## src/rtl/bp_dispatch.sv

```systemverilog
// rtl/bp_dispatch.sv - Bus Pirate command dispatcher between the inbound/outbound FIFOs and the IO pin array.
// Optional feature macro: ERROR_RESP_EN (reserved opcodes return an error word).
module bp_dispatch #(
    parameter int FIFO_WIDTH = 16,
    parameter int BP_PINS    = 5
) (
    input  logic                  clock,
    input  logic                  reset,
    output logic                  in_fifo_out_clock,
    input  logic                  in_fifo_out_nempty,
    output logic                  in_fifo_out_pop,
    input  logic [FIFO_WIDTH-1:0] in_fifo_out_data,
    output logic                  out_fifo_in_clock,
    input  logic                  out_fifo_in_full,
    output logic                  out_fifo_in_shift,
    output logic [FIFO_WIDTH-1:0] out_fifo_in_data,
    output logic [BP_PINS-1:0]    bp_din,
    input  logic [BP_PINS-1:0]    bp_dout
);

    typedef enum logic [1:0] {
        ST_IDLE,
        ST_DECODE,
        ST_WAIT,
        ST_RESP
    } state_t;

    localparam logic [3:0] OP_NOP   = 4'd0;
    localparam logic [3:0] OP_WRITE = 4'd1;
    localparam logic [3:0] OP_READ  = 4'd2;
    localparam logic [3:0] OP_DELAY = 4'd3;
    localparam logic [3:0] OP_SET   = 4'd4;
    localparam logic [3:0] OP_CLR   = 4'd5;
    localparam logic [3:0] OP_ECHO  = 4'd6;

    state_t                  state;
    state_t                  state_next;
    logic [FIFO_WIDTH-1:0]   cmd;
    logic [11:0]             counter;
    logic [FIFO_WIDTH-1:0]   resp;

    logic [3:0]              opcode;
    logic [11:0]             arg;
    logic [BP_PINS-1:0]      value;

    assign opcode = cmd[15:12];
    assign arg    = cmd[11:0];
    assign value  = cmd[BP_PINS-1:0];

    assign in_fifo_out_clock = clock;
    assign out_fifo_in_clock = clock;
    assign out_fifo_in_data  = resp;

    always_ff @(posedge clock or posedge reset) begin
        if (reset) begin
            state <= ST_IDLE;
        end else begin
            state <= state_next;
        end
    end

    always_comb begin
        state_next        = state;
        in_fifo_out_pop   = 1'b0;
        out_fifo_in_shift = 1'b0;
        case (state)
            ST_IDLE: begin
                // Gated by reset so a word is never popped while the core ignores it.
                if (in_fifo_out_nempty && !reset) begin
                    in_fifo_out_pop = 1'b1;
                    state_next      = ST_DECODE;
                end
            end
            ST_DECODE: begin
                case (opcode)
                    OP_READ, OP_ECHO: state_next = ST_RESP;
                    OP_DELAY:         state_next = (arg == 12'd0) ? ST_IDLE : ST_WAIT;
                    default: begin
`ifdef ERROR_RESP_EN
                        state_next = (opcode > OP_ECHO) ? ST_RESP : ST_IDLE;
`else
                        state_next = ST_IDLE;
`endif
                    end
                endcase
            end
            ST_WAIT: begin
                if (counter <= 12'd1) begin
                    state_next = ST_IDLE;
                end
            end
            ST_RESP: begin
                if (!out_fifo_in_full) begin
                    out_fifo_in_shift = 1'b1;
                    state_next        = ST_IDLE;
                end
            end
            default: state_next = ST_IDLE;
        endcase
    end

    always_ff @(posedge clock or posedge reset) begin
        if (reset) begin
            cmd     <= '0;
            counter <= '0;
            resp    <= '0;
            bp_din  <= '0;
        end else begin
            if (in_fifo_out_pop) begin
                cmd <= in_fifo_out_data;
            end
            if (state == ST_DECODE) begin
                case (opcode)
                    OP_NOP:   ;
                    OP_WRITE: bp_din  <= value;
                    OP_READ:  resp    <= {{(FIFO_WIDTH-BP_PINS){1'b0}}, bp_dout};
                    OP_DELAY: counter <= arg;
                    OP_SET:   bp_din  <= bp_din | value;
                    OP_CLR:   bp_din  <= bp_din & ~value;
                    OP_ECHO:  resp    <= {4'h0, arg};
                    default: begin
`ifdef ERROR_RESP_EN
                        resp <= {4'hE, opcode, 8'h00};
`endif
                    end
                endcase
            end else if (state == ST_WAIT) begin
                counter <= counter - 12'd1;
            end
        end
    end

endmodule

```

## config.mk

```make
export PLATFORM = asap7
export DESIGN_NAME = bp_dispatch
export DESIGN_NICKNAME = d
export VERILOG_FILES = /design/src/rtl/bp_dispatch.sv
export SDC_FILE = /design/constraint.sdc
export NUM_CORES = 1
export LEC_CHECK = 0
export BUFFER_PORTS_ARGS = -buffer_cell BUFx2_ASAP7_75t_R
export CELL_PAD_IN_SITES_DETAIL_PLACEMENT = 1
export CELL_PAD_IN_SITES_GLOBAL_PLACEMENT = 2
export CORE_MARGIN = 1
export CORE_UTILIZATION = 38
export CORNER = TC
export DETAILED_ROUTE_END_ITERATION = 7
export GPL_ROUTABILITY_DRIVEN = 0
export PLACE_DENSITY = 0.87
export RECOVER_POWER = 25
export SETUP_SLACK_MARGIN = 5.0
export SLEW_MARGIN = 20
export SYNTH_ARGS = -nofsm -noshare
export SYNTH_HDL_FRONTEND = slang
export SYNTH_SLANG_ARGS = --single-unit
```

## constraint.sdc

```tcl
# times in ps, capacitances in fF
create_clock -name clock -period 375 [get_ports clock]
set_clock_uncertainty 15 [all_clocks]
set_input_delay 56.25 -clock clock [delete_from_list [all_inputs] [get_ports clock]]
set_output_delay 56.25 -clock clock [all_outputs]
set_load 2 [all_outputs]
```

After elaboration in Yosys (flattened, before gate mapping) --
Cells that the tools add are included. Widths: inputs -> output; s select.
Word-level totals: register bits 51, input bits 25, logic and storage cells 50, output and inout bits 25
Operators by class: reduce and logical (&&, ||, !) cells 12, multiplexer cells 15, bitwise logic cells 3, add/sub/neg operators 1, equality and inequality tests 13, $lt $le $gt $ge 1
Operator list (number):
- $mux 12 | 3
- $pmux 16 s2 | 1
- $pmux 5 s3 | 1
- $eq 4x3->1 const B | 3
- $le 12x1->1 const B | 1
- $logic_not 12->1 | 1
- $sub 12x1->12 const B | 1
- $eq 4x2->1 const B | 2
- $mux 2 | 4
- $pmux 2 s4 | 1
- $ne 2x2->1 const B | 3
- $reduce_and 2->1 | 3
- $and 5x5->5 | 1
- $not 5->5 | 1
- $or 5x5->5 | 1
- $eq 2x2->1 const B | 2
- $eq 4x1->1 const B | 1
- $mux 1 | 4
- $pmux 2 s2 | 1
- $reduce_bool 2->1 | 2
- $reduce_and 3->1 | 1
- $reduce_bool 3->1 | 1
- $eq 2x1->1 const B | 1
- $logic_not 2->1 | 1
- 4 further kinds | 4

Depth between registers and ports, before layout --
depth after elaboration 4, depth in mapped cells 7, depth with buffers taken out 5

==> flow_summary.toml <==
[hold_path]
whs_endpoint = "state[1]$_DFFE_PP0P_"
hold_depth = 3
hp-start = "in_fifo_out_nempty"
hold_path_class = "input pin to register"

[timing]
slew-limit-headroom_pct = 30.0
period_minus_slack_ps = 346
clock.fmax_mhz = 2900
finalCritPeriodShare_pct = 92.4
tightest_slew_ps = 224
timing.setup.tns_ps = 0
finalSetupViolations = 0
hold_viol = 0
rsz0062_at_grt = "no"
maxSlewViolCount = 0
worst_slack_ps = 28.7

[setup_path]
timing.rr.end = "counter[0]$_DFFE_PP0P_"
r2r_slack_ps = 61
ff2ff_path_depth = 5
worst-path-max-fanout = 12
crit_required_ps = 304
worstSetupStartpoint = "clock"
crit_path_end_kind = "primary output"
r2r_start = "cmd[12]$_DFFE_PP0P_"
critPathArrivalTime_ps = 275
critPathKind = "clock port to primary output"
worst_setup_path_start_kind = "clock port"

[die]
die_area_um2 = 140
fp.dieW_um = 11.8
die_y_um = 11.8
core.rowCount = 36
initial_core_util_pct = 38.7
ios = 50
core_area_um2 = 95.0

[global_routing]
gr-usage-all-layers_pct = 7.04
grt-busiest-layer = "M2"
grtUsagem4_pct = 1.95
grt_pass1_wl_um = 1260
grtUsagem2_pct = 15.7
overflow = 0
gr-usage-m3_pct = 14.6
grt_max_degree = 48
first_global_vias = 2626

[clock_network]
cts_buffer_depth = 2
cts_resized = 0
cts_root_buf = "BUFx2"
clk_pin_slew_ps = 48
numCtsBuffers = 5
cts_tree = "built"
clkLatencyLatePin_ps = 59
htreeDepth = 2

[route]
detail-route-antenna-nets = 0
drt_drc_violations_left = 0
viasPerCell = 6.19
wl_per_cell_um = 1.82
drt_iter0_drc = 35
vias = 2638
first_pass_iters = 3
drt_wl_total_um = 775

[place]
io_buffers = 45
dpl-instance-area_um2 = 43.5
place_ws_ps = 68.2
dp_hpwl_um = 582

[finish]
final_nets = 378
fin_area_um2 = 44.6
layout_common_cells = "BUFx2, DFFASRHQNx1, TIEHIx1"
antenna_cells = 0
final_common_cell = "BUFx2"
drive_above_1_share_pct = 32.8
areaGrowthSynthToFinish_pct = 21.4

[synth]
synthSimpleGateAreaFrac_pct = 16.3
syn-cell-area_um2 = 36.8
avgSynthCellArea_um2 = 0.144
synth_ff_type = "DFFASRHQNx1"
synth_compound_area_share_pct = 26.8
synth_xor_xnor_area_share_pct = 0
synth_fa_ha_area_share_pct = 0
netlist-cell-type-count = 29
yosysWarnings = 1
ys_seq_elements = 47
ys_seq_area_share_pct = 48.4
syn_inst = 255
synth_comb_area_leader = "compound AO/OA/AOI/OAI gates"
ys_async_sr_fraction_pct = 100

[run]
drv_cap = 0

[power_and_ir_drop]
power_leakage_nw = 29.0
ir_worst_vdd_v = 0.00351
power_density_mw_per_mm2 = 17000

[run_status]
status = "completed"
[worst max-delay path by stage]
stage                             endpoint  slack (ps)  cells past startpoint
finish                   out_fifo_in_clock          29                      3
global route               in_fifo_out_pop          19                      5
CTS                      out_fifo_in_clock          27                      3
detailed placement  counter[5]$_DFFE_PP0P_          68                      5
global placement    counter[5]$_DFFE_PP0P_          73                      5
floorplan             state[0]$_DFFE_PP0P_          31                      4
[synthesized netlist by cell type (all sizes together), types with 2 or more instances]
cell type / n / area [µm²]
OAI22: 12 / 1.75
AND4: 11 / 1.12
AOI21: 8 / 0.933
OR3: 3 / 0.262
OR2: 10 / 0.875
NOR2: 8 / 0.758
AOI22: 2 / 0.292
AO32: 4 / 0.467
NAND2: 21 / 1.84
AO21: 22 / 1.92
AND3: 6 / 0.525
INV: 36 / 1.63
OA211: 2 / 0.233
OAI21: 9 / 1.05
DFFASRHQN: 47 / 17.8
OA21: 27 / 2.76
AND2: 4 / 0.350
BUF: 16 / 1.40
AO22: 2 / 0.292
[registers in the layout, indices dropped and copies added (netlist names)]
signal	cells
cmd	16
counter	12
out_fifo_in_data	12
bp_din	5
state	2
[cell type report]
cell class,count,area [µm²]
Fill cell,649,50.4
Sequential cell,47,17.8
Multi-Input combinational cell,154,15.8
Timing Repair Buffer,56,4.17
Tie cell,51,2.23
Tap cell,72,2.10
Inverter,36,1.63
Clock buffer,8,0.685
Clock inverter,2,0.160
[critical path, stage by stage]
cell and delay, ps:
BUFx2 20, BUFx2 34, BUFx2 31
[per-layer routing]
metal | share of wire, % | vias to the layer above | wire, µm
M1 | - | 1005 | -
M2 | 39 | 1490 | 301
M3 | 49 | 110 | 382
M4 | 7.7 | 33 | 60
M5 | 3.9 | 0 | 30
M6 | 0 | 0 | 0
M7 | 0 | - | 0
[power by group]
group	internal, W	switching, W	total, W
Sequential	0.000244	0.0000904	0.000334
Combinational	0.000163	0.000173	0.000336
Clock	0.0000303	0.0000579	0.0000882
[logic make-up after synthesis]
family	count (synthesis)
buf+inv	52
other cells	2
compound gates	89
flops	47
simple gates	65
[per-stage QoR]
stage	total power (W)	hold slack [ps]	instances	utilization (%)
after global routing	0.000789	0.500	426	47.0
after global placement	0.000680	41.4	412	45.8
after detailed placement	0.000686	41.9	412	45.8
final	0.000758	1.63	426	47.0
after floorplan	0.000623	39.8	304	-
after CTS	0.000761	1.58	426	47.0
[timing repair]
item | CTS | global route
endpoints found under the hold margin | 6 | 0
setup buffers | 0 | 0
hold buffers | 6 | 0
Power figures use the tool's default switching activity.
